`src/rtl/shiftreg_responder.sv`:
```
// Responder end of the button shift-register link: loads a parallel button word
// and shifts it out MSB first on synchronised rising edges of the controller's shift clock.
module shiftreg_responder #(
  parameter int WIDTH       = 16,
  parameter bit INVERT      = 1'b1,
  parameter bit SERIAL_FILL = 1'b1
) (
  input  logic                       clk,
  input  logic                       rst_n,
  input  logic                       shiftreg_clk,
  input  logic                       shiftreg_loadn,
  input  logic [WIDTH-1:0]           buttons_in,
  output logic                       shiftreg_out,
  output logic [$clog2(WIDTH+1)-1:0] shift_count,
  output logic                       frame_done,
  output logic                       overrun
);

  localparam int CW = $clog2(WIDTH+1);
  localparam logic [CW-1:0] FULL = CW'(WIDTH);
  localparam logic [CW-1:0] LAST = CW'(WIDTH - 1);

  logic clkSync1_q, clkSync2_q, clkDly_q;
  logic loadnSync1_q, loadnSync2_q;
  logic clkRise;

  logic [WIDTH-1:0] sr_q, sr_d;
  logic [CW-1:0]    shiftCount_q, shiftCount_d;
  logic             frameDone_q, frameDone_d;
  logic             overrun_q, overrun_d;

  // Loadn idles high so a reset link does not look like a load in progress
  always_ff @(posedge clk or negedge rst_n) begin
    if (!rst_n) begin
      clkSync1_q   <= 1'b0;
      clkSync2_q   <= 1'b0;
      clkDly_q     <= 1'b0;
      loadnSync1_q <= 1'b1;
      loadnSync2_q <= 1'b1;
    end else begin
      clkSync1_q   <= shiftreg_clk;
      clkSync2_q   <= clkSync1_q;
      clkDly_q     <= clkSync2_q;
      loadnSync1_q <= shiftreg_loadn;
      loadnSync2_q <= loadnSync1_q;
    end
  end

  assign clkRise = clkSync2_q & ~clkDly_q;

  // Load is level-sensitive and masks any shift edge seen while it is held
  always_comb begin
    sr_d         = sr_q;
    shiftCount_d = shiftCount_q;
    overrun_d    = overrun_q;
    frameDone_d  = 1'b0;
    if (!loadnSync2_q) begin
      sr_d         = buttons_in ^ {WIDTH{INVERT}};
      shiftCount_d = '0;
      overrun_d    = 1'b0;
    end else if (clkRise) begin
      sr_d = {sr_q[WIDTH-2:0], SERIAL_FILL};
      if (shiftCount_q == FULL) begin
        overrun_d = 1'b1;
      end else begin
        shiftCount_d = shiftCount_q + 1'b1;
        frameDone_d  = (shiftCount_q == LAST);
      end
    end
  end

  always_ff @(posedge clk or negedge rst_n) begin
    if (!rst_n) begin
      sr_q         <= {WIDTH{INVERT}};
      shiftCount_q <= '0;
      frameDone_q  <= 1'b0;
      overrun_q    <= 1'b0;
    end else begin
      sr_q         <= sr_d;
      shiftCount_q <= shiftCount_d;
      frameDone_q  <= frameDone_d;
      overrun_q    <= overrun_d;
    end
  end

  assign shiftreg_out = sr_q[WIDTH-1];
  assign shift_count  = shiftCount_q;
  assign frame_done   = frameDone_q;
  assign overrun      = overrun_q;

endmodule
```
`config.mk`:
```
export PLATFORM = asap7
export DESIGN_NAME = shiftreg_responder
export DESIGN_NICKNAME = d
export VERILOG_FILES = /design/src/rtl/shiftreg_responder.sv
export SDC_FILE = /design/constraint.sdc
export NUM_CORES = 1
export LEC_CHECK = 0
export BUFFER_PORTS_ARGS = -buffer_cell BUFx2_ASAP7_75t_R
export CELL_PAD_IN_SITES_DETAIL_PLACEMENT = 0
export CELL_PAD_IN_SITES_GLOBAL_PLACEMENT = 1
export CORE_MARGIN = 1
export CORE_UTILIZATION = 43
export CORNER = BC
export CTS_BUF_LIST = BUFx8_ASAP7_75t_R
export DETAILED_ROUTE_END_ITERATION = 12
export HOLD_SLACK_MARGIN = 8.0
export PLACE_DENSITY_LB_ADDON = 0.2
export SYNTH_ARGS = -nofsm -noshare
export SYNTH_HDL_FRONTEND = slang
export SYNTH_SLANG_ARGS = --single-unit
```
`constraint.sdc`:
```
# times in ps, capacitances in fF
create_clock -name clk -period 135 [get_ports clk]
set_input_delay 27 -clock clk [delete_from_list [all_inputs] [get_ports clk]]
set_output_delay 27 -clock clk [all_outputs]
set_load 5 [all_outputs]
```
Word level (Yosys, flattened, before mapping). Cells that the tools add are included.

$add $sub $neg: 1. Equal/unequal tests: 5. Mux-type cells: 11. Bitwise operators: 3. Reductions and logical operators: 2.

Operators by type and width (count): $mux 16 (2); $not 16->16 (1); $mux 5 (3); $mux 1 (6); $add 5x1->5 const B (1); $eq 5x4->1 const B (1); $eq 5x5->1 const B (1); $ne 2x1->1 const B (2); $reduce_and 2->1 (2); $ne 2x2->1 const B (1); $and 1x1->1 (1); $not 1->1 (1).

Register bits after elaboration: 28. Input port bits: 20. Output and inout bits: 8. Logic and storage cells: 31.

Logic depth before layout (Yosys ltp). Gate-level depths: netlist of run 1.

Word-level depth: 4. Mapped depth: 5.

Worst setup path before layout of run 1. No wires, ideal clock.

Path kind: reg-to-reg. Start point: register shiftCount_q[0], in the netlist shift_count[0]. End point: register overrun_q, in the netlist overrun. Library setup time: 15.4 ps. Arrival: 121.3 ps. Required time: 119.6 ps. Path slack: -1.7 ps. Cell stages (with the launch flop): 4. Cell sequence: DFFASRHQNx1 > INVx2 > OR5x1 > OAI22x1.

Word-level cells in the longest chain between the ends: 3.

Ends and longest elaborated chain: start, declared (line 28) `logic [CW-1:0] shiftCount_q, shiftCount_d;`; start signal, assigned (line 80) `shiftCount_q <= shiftCount_d;`; $eq 5x5->1 (line 63) `if (shiftCount_q == FULL) begin`; $ne 2x1->1 (no line); $reduce_and 2->1 (no line); end signal, assigned (line 82) `overrun_q <= overrun_d;`; end, declared (line 30) `logic overrun_q, overrun_d;`.

Every way passes these cells. A chain may end at the register's enable or synchronous reset.

Worst setup path in the final report of run 1.
Start point: register loadnSync2_q. End point: register sr_q[14].

Word-level cells in the longest chain between the ends: 1. Elaborated cells between the ends (all ways): 2. Those cells by class: 1 x eq/ne; 1 x mux.

Ends and longest elaborated chain: start, declared (line 24) `logic loadnSync1_q, loadnSync2_q;`; start signal, assigned (line 45) `loadnSync2_q <= loadnSync1_q;`; $ne 2x1->1 (no line) or $mux 16 (tied branches); end signal, assigned (line 74) `sr_q <= {WIDTH{INVERT}};`; end signal, assigned (line 79) `sr_q <= sr_d;`; end, declared (line 27) `logic [WIDTH-1:0] sr_q, sr_d;`.

Parallel ways exist; a longest one is shown, timed or not.

==> results of run 1 <==
-- synth_stat cells (all sizes together) --
cell,instances
OR3,18
INV,28
NOR3,1
AND4,1
AO31,17
OAI22,1
AND3,2
DFFASRHQN,28
OR4,2
OA211,2
BUF,12
AND5,2
AOI21,1
NOR2,18
OR5,1
AO21,18
TIEHI,1
-- metrics by stage --
stage          utilization, %  hold WS (ps)
2_1_floorplan               -          1.21
3_3_place_gp             53.7          28.1
3_5_place_dp             53.7          28.1
4_1_cts                  60.1          12.7
5_1_grt                  62.1          13.1
6_report                 62.1          12.8
-- cell families (layout without fill, tap and decap cells) --
logic type | Yosys count | after routing | share of synthesized area [%]
flip-flops | 28 | 28 | 44.9
AO/OA/AOI/OAI | 39 | 39 | 25.7
buffers and inverters | 40 | 107 | 10.6
other | 1 | 28 | 0.185
AND/OR/NAND/NOR | 45 | 45 | 18.5
-- critical path, delay by kind of cell (launching register included) --
kind | cells | cell delay (ps)
AO/OA/AOI/OAI | 1 | 18
AND/OR/NAND/NOR | 1 | 11
buffers and inverters | 2 | 38
flip-flops | 1 | 57
-- final cells by class --
cell class	instances	area, um^2
fill	276	20.3
multi-input combinational	84	11.0
sequential	28	10.6
timing repair buffer	74	6.74
tap	54	1.57
inverter	28	1.37
tie	28	1.22
clock buffer	4	0.700
timing repair inverter	1	0.0437
-- placed cells by master (no fill, tap or decap) --
| master | instances |
|---|---|
| AND3x1 | 2 |
| TIEHIx1 | 28 |
| NOR3x1 | 1 |
| OR3x1 | 18 |
| OAI22x1 | 1 |
| OA211x2 | 2 |
| AND4x1 | 1 |
| DFFASRHQNx1 | 28 |
| BUFx2 | 42 |
| NOR2x1 | 8 |
| BUFx3 | 21 |
| BUFx12f | 2 |
| OR4x1 | 2 |
| AOI21x1 | 1 |
| AO21x1 | 15 |
| AND5x1 | 1 |
| AO21x2 | 3 |
| BUFx6f | 9 |
| AO31x2 | 17 |
| BUFx8 | 4 |
| INVx2 | 4 |
| NOR2x2 | 10 |
| AND5x2 | 1 |
| INVx3 | 3 |
| OR5x1 | 1 |
| INVx1 | 22 |
-- power groups by stage --
stage	sequential, mW	combinational (mW)	clock (mW)
6_report	0.267	0.193	0.233
5_1_grt	0.269	0.200	0.245
4_1_cts	0.268	0.181	0.236
3_5_place_dp	0.274	0.161	0
3_3_place_gp	0.273	0.160	0
2_1_floorplan	0.273	0.122	0
-- state kept, by name (all words and copies together), names as in the netlist --
name and count:
shift_count 5, clkSync2_q 1, clkSync1_q 1, clkDly_q 1
loadnSync1_q 1, overrun 1, loadnSync2_q 1, frame_done 1
sr_q 16
-- metal layers --
metal / track usage, % / up-vias
M5: 1.95 / 0
M7: 0 / -
M6: 0 / 0
M4: 2.00 / 19
M1: - / 672
M3: 13.9 / 77
M2: 13.5 / 998
-- what timing repair did --
item	CTS	global route
hold buffers	22	0
hold endpoints to repair	31	0
endpoints found under the setup margin	22	25
gates cloned	0	1
pin swaps	9	2
setup buffers	9	2
gates resized for setup	14	15
-- worst paths after layout --
path,from,to,cells past startpoint
worst min register to register,loadnSync1_q,loadnSync2_q,1
max in group asynchronous,rst_n,sr_q[12],3
worst min-delay path,shiftreg_loadn,loadnSync1_q,3
worst max register to register,loadnSync2_q,sr_q[14],4
min in group asynchronous,rst_n,shift_count[4],3
worst max-delay path,loadnSync2_q,sr_q[14],4
==> impl_metrics.py, run 1 <==
metrics = {
    "pwr": {
        "seq_power_share_pct": 38.6,
        "peakVddDrop_v": 0.00753,
        "pwr-share-comb_pct": 27.8,
        "intPower_mw": 0.486,
        "power_mw": 0.693,
        "switchingPower_mw": 0.207,
        "switching_share_pct": 29.9,
        "leakage_nw": 16.3,
        "pwr_density_cell_nw_per_um2": 20900,
        "clkPwrFrac_pct": 33.6,
    },
    "worst_setup_path": {
        "slowest_delay_ps": 57,
        "crit_fanout": 11,
        "worstPathArrival_ps": 166,
        "worstPathCellList": "INVx3, BUFx12f, NOR2x1, AO31x2",
        "critPathLaunchType": "flop",
        "required_ps": 158,
        "worstSetupEndpointType": "flop",
        "critPathKind": "flop to flop",
        "cp_slowest_cell": "DFFASRHQNx1",
        "r2r_setup_slack_ps": -8,
    },
    "floorplan": {
        "core_area_um2": 53.5,
        "die_h_um": 9.41,
        "io_pins": 28,
        "die_w_um": 9.41,
        "row_count": 27,
        "die-area_um2": 88.6,
        "floorplan.initialDensity_pct": 44.1,
    },
    "place": {
        "portBuffers": 27,
        "placed_area_um2": 28.8,
        "dp_slack_ps": -2.73,
        "hpwl_um": 303,
        "place_inst": 263,
        "gp_congestion": 0.512,
    },
    "status": {
        "violations": "setup timing",
        "status": "finished, violations left",
    },
    "synth": {
        "yosysWarnings": 1,
        "ys_seq_area_share_pct": 44.9,
        "synth_top_area_share_pct": 44.9,
        "syn_area_um2": 23.6,
        "ys_types": 24,
        "synth.top_cells.by_area": "DFFASRHQNx1 (45%), AO31x2 (17%), OR3x1 (6.7%)",
        "syn_avg_cell_area_um2": 0.154,
        "ys_ff_latch": 28,
        "syn_inst": 153,
        "yosysTopAreaCell": "DFFASRHQNx1",
    },
    "timing": {
        "max_slew_margin_pct": 84.9,
        "tns_ps": -103,
        "drv_slew": 0,
        "finalSetupViolCount": 23,
        "fin_crit_sh_pct": 106,
        "rsz0062_at_grt": "true",
        "min_period_ps": 143,
        "fmax_mhz": 6970,
        "hold_violations": 0,
        "clock_skew_ps": 1.96,
        "tightest_slew_ps": 48.5,
        "setup_ws_ps": -8.40,
    },
    "route": {
        "wl_um": 459,
        "drtPass1Iterations": 3,
        "m2Wirelength_um": 169,
        "wl_m3_um": 244,
        "ant_nets": 0,
        "vias": 1766,
        "top_layer": "M5",
        "wl_m4_um": 32,
        "drc": 0,
        "routedWlPerCell_um": 1.52,
        "drt_iter0_markers": 29,
        "vias_per_cell": 5.87,
    },
    "clocking": {
        "path_clk_slew_ps": 15,
        "root_buffer": "BUFx8",
        "cts.sinks": 28,
        "cts_buffers": 3,
        "cts_tree": "done",
        "max-clock-path-buffers": 2,
        "htreeDepth": 1,
        "clock_latency_ps": 36,
    },
    "global_route": {
        "gr-total-overflow": 0,
        "grt_max_degree": 29,
        "grtUsageTotal_pct": 6.49,
        "grt_pass1_wl_um": 740,
        "grt_pass1_vias": 1746,
    },
    "cells_and_area": {
        "drive_gt1_share_pct": 47.8,
        "area.growth.synth_to_final_pct": 40.7,
        "instances_no_fill": 301,
        "nets": 268,
        "antenna_cells": 0,
        "final_area_um2": 33.2,
    },
    "min_path": {
        "hp-class": "primary input to flop",
    },
    "job": {
        "cap_violations": 0,
    },
}
No activity file was read; power rests on OpenSTA's default activity.
==> run 2: changes to the inputs <==
--- a/config.mk
+++ b/config.mk
@@ -11,7 +11,7 @@
 export CORE_MARGIN = 1
 export CORE_UTILIZATION = 43
 export CORNER = BC
-export CTS_BUF_LIST = BUFx8_ASAP7_75t_R
+export CTS_BUF_LIST = BUFx4_ASAP7_75t_R BUFx8_ASAP7_75t_R
 export DETAILED_ROUTE_END_ITERATION = 12
 export HOLD_SLACK_MARGIN = 8.0
 export PLACE_DENSITY_LB_ADDON = 0.2
==> impl_metrics.py, run 2 (same netlist as run 1, synthesis figures left out) <==
metrics = {
    "timing": {
        "drv_slew": 0,
        "rsz0062_at_grt": "true",
        "fin_crit_sh_pct": 109,
        "setup_ws_ps": -12.6,
        "tightest_slew_ps": 46.8,
        "clock_skew_ps": 2.27,
        "finalSetupViolCount": 28,
        "hold_violations": 0,
        "fmax_mhz": 6770,
        "min_period_ps": 148,
        "timing.hold.ws_ps": 10.0,
        "max_slew_margin_pct": 85.4,
    },
    "place": {
        "hpwl_um": 303,
        "place_inst": 263,
        "portBuffers": 27,
        "gp_congestion": 0.512,
        "placed_area_um2": 28.8,
    },
    "clocking": {
        "path_clk_slew_ps": 23,
        "root_buffer": "BUFx4",
        "max-clock-path-buffers": 2,
        "clock_latency_ps": 41,
        "cts.sinks": 28,
        "cts_tree": "done",
        "cts_buffers": 3,
        "htreeDepth": 1,
    },
    "global_route": {
        "grt_max_degree": 29,
        "use_m3_pct": 15.0,
        "m2_usage_pct": 14.9,
        "grt_pass1_vias": 1797,
        "grt_pass1_wl_um": 794,
        "gr-total-overflow": 0,
        "grtUsageTotal_pct": 7.01,
        "m4_usage_pct": 1.72,
        "top_usage_layer": "M3",
    },
    "route": {
        "ant_nets": 0,
        "vias": 1826,
        "m2Wirelength_um": 180,
        "wl_m4_um": 35,
        "drc": 0,
        "vias_per_cell": 5.87,
        "wl_um": 482,
        "drtPass1Iterations": 3,
        "wl_m3_um": 251,
        "routedWlPerCell_um": 1.55,
        "drt_iter0_markers": 31,
    },
    "worst_setup_path": {
        "path_buf_inv": 2,
        "worstPathArrival_ps": 121,
        "cp_slowest_cell": "DFFASRHQNx1",
        "crit_fanout": 4,
        "endpoint": "shift_count[0]",
        "critPathLaunchType": "flop",
        "critical_path_depth": 2,
        "worstSetupEndpointType": "primary output",
        "rr_endpoint": "shift_count[3]",
        "reg2regPathDepth": 3,
        "cp-startpoint": "shift_count[0]",
        "required_ps": 108,
        "r2r_setup_slack_ps": -8,
        "r2r-start": "clkDly_q",
        "worstPathCellList": "INVx2, BUFx6f",
        "slowest_delay_ps": 49,
        "critical-path-top-delay-family": "flip-flops",
        "critPathKind": "flop to primary output",
    },
    "cells_and_area": {
        "largest_register": "sr_q",
        "utilization_pct": 64.2,
        "largest_reg_flops": 16,
        "nets": 278,
        "antenna_cells": 0,
        "area.growth.synth_to_final_pct": 45.6,
        "drive_gt1_share_pct": 52.5,
        "final_area_um2": 34.4,
        "final_cell_mix": "BUFx2 (47), DFFASRHQNx1 (28), TIEHIx1 (28)",
        "instances_no_fill": 311,
        "final_common_cell": "BUFx2",
    },
    "pwr": {
        "pwr-share-comb_pct": 31.4,
        "seq_power_share_pct": 40.5,
        "pwr_density_cell_nw_per_um2": 19100,
        "power_mw": 0.657,
        "leakage_nw": 17.1,
        "clkPwrFrac_pct": 28.0,
        "switchingPower_mw": 0.211,
        "peakVddDrop_v": 0.00610,
        "switching_share_pct": 32.1,
        "intPower_mw": 0.446,
    },
    "floorplan": {
        "die-area_um2": 88.6,
        "core_area_um2": 53.5,
        "floorplan.initialDensity_pct": 44.1,
        "row_count": 27,
        "die_w_um": 9.41,
        "die_h_um": 9.41,
        "io_pins": 28,
    },
    "status": {
        "violations": "setup timing",
        "status": "finished, violations left",
    },
    "job": {
        "cap_violations": 0,
    },
    "min_path": {
        "hp-class": "primary input to flop",
    },
}
## run 2: cell count changes in the layout (fill, tap and decap cells not counted), moves of 2 or more
| cell | previous run | this run |
|---|---|---|
| NOR2x2 | 10 | 17 |
| BUFx8 | 4 | 1 |
| BUFx6f | 9 | 11 |
| BUFx2 | 42 | 47 |
| BUFx4 | 0 | 3 |
| NOR2x1 | 8 | 1 |
| BUFx4f | 0 | 2 |
## run 2: how the worst min path moves through the flow
stage / start / to / cells after the start
2_1_floorplan: rst_n / loadnSync1_q / 0
3_3_place_gp: shiftreg_loadn / loadnSync1_q / 1
3_5_place_dp: shiftreg_loadn / loadnSync1_q / 1
4_1_cts: buttons_in[4] / sr_q[4] / 4
5_1_grt: buttons_in[5] / sr_q[5] / 4
6_report: buttons_in[12] / sr_q[12] / 4
## run 2: area by class of cell
class,count,area [um^2]
clock buffers,4,0.481
fillers,276,19.2
inverters,28,1.37
multi-input cells,84,11.4
flip-flops and latches,28,10.6
well taps,54,1.57
tie cells,28,1.22
repair buffers,83,7.63
repair inverters,2,0.102
## run 2: timing repair
| action | CTS | global route |
|---|---|---|
| setup buffers | 10 | 2 |
| endpoints found under the hold margin | 46 | 1 |
| pin swaps | 22 | 4 |
| resized for setup | 41 | 2 |
| hold buffers | 27 | 1 |
| gates cloned | 3 | 1 |
| endpoints found under the setup margin | 27 | 30 |
## run 2: through the flow
stage | setup WS, ps | setup TNS, ps
detailed placement | -2.73 | -3.93
CTS | -11.9 | -149
global placement | -0.543 | -0.543
global route | -15.7 | -262
finish | -12.6 | -182
floorplan | -1.68 | -1.68
## run 2: power by group through the flow
stage,Clock [mW],Sequential [mW],Combinational [mW]
global placement,0,0.273,0.160
floorplan,0,0.273,0.122
detailed placement,0,0.274,0.161
CTS,0.186,0.266,0.205
global route,0.194,0.267,0.215
finish,0.184,0.266,0.207
## run 2: tightest hold or removal path, cell delays in order
cell,delay (ps)
BUFx2,10
BUFx2,13
NOR2x2,7
AO31x2,9
## run 2: routing by layer
layer / vias to the layer above / part of all wire, %
M1: 692 / -
M2: 1019 / 37
M3: 96 / 52
M4: 19 / 7.3
M5: 0 / 3.1
M6: 0 / 0
M7: - / 0
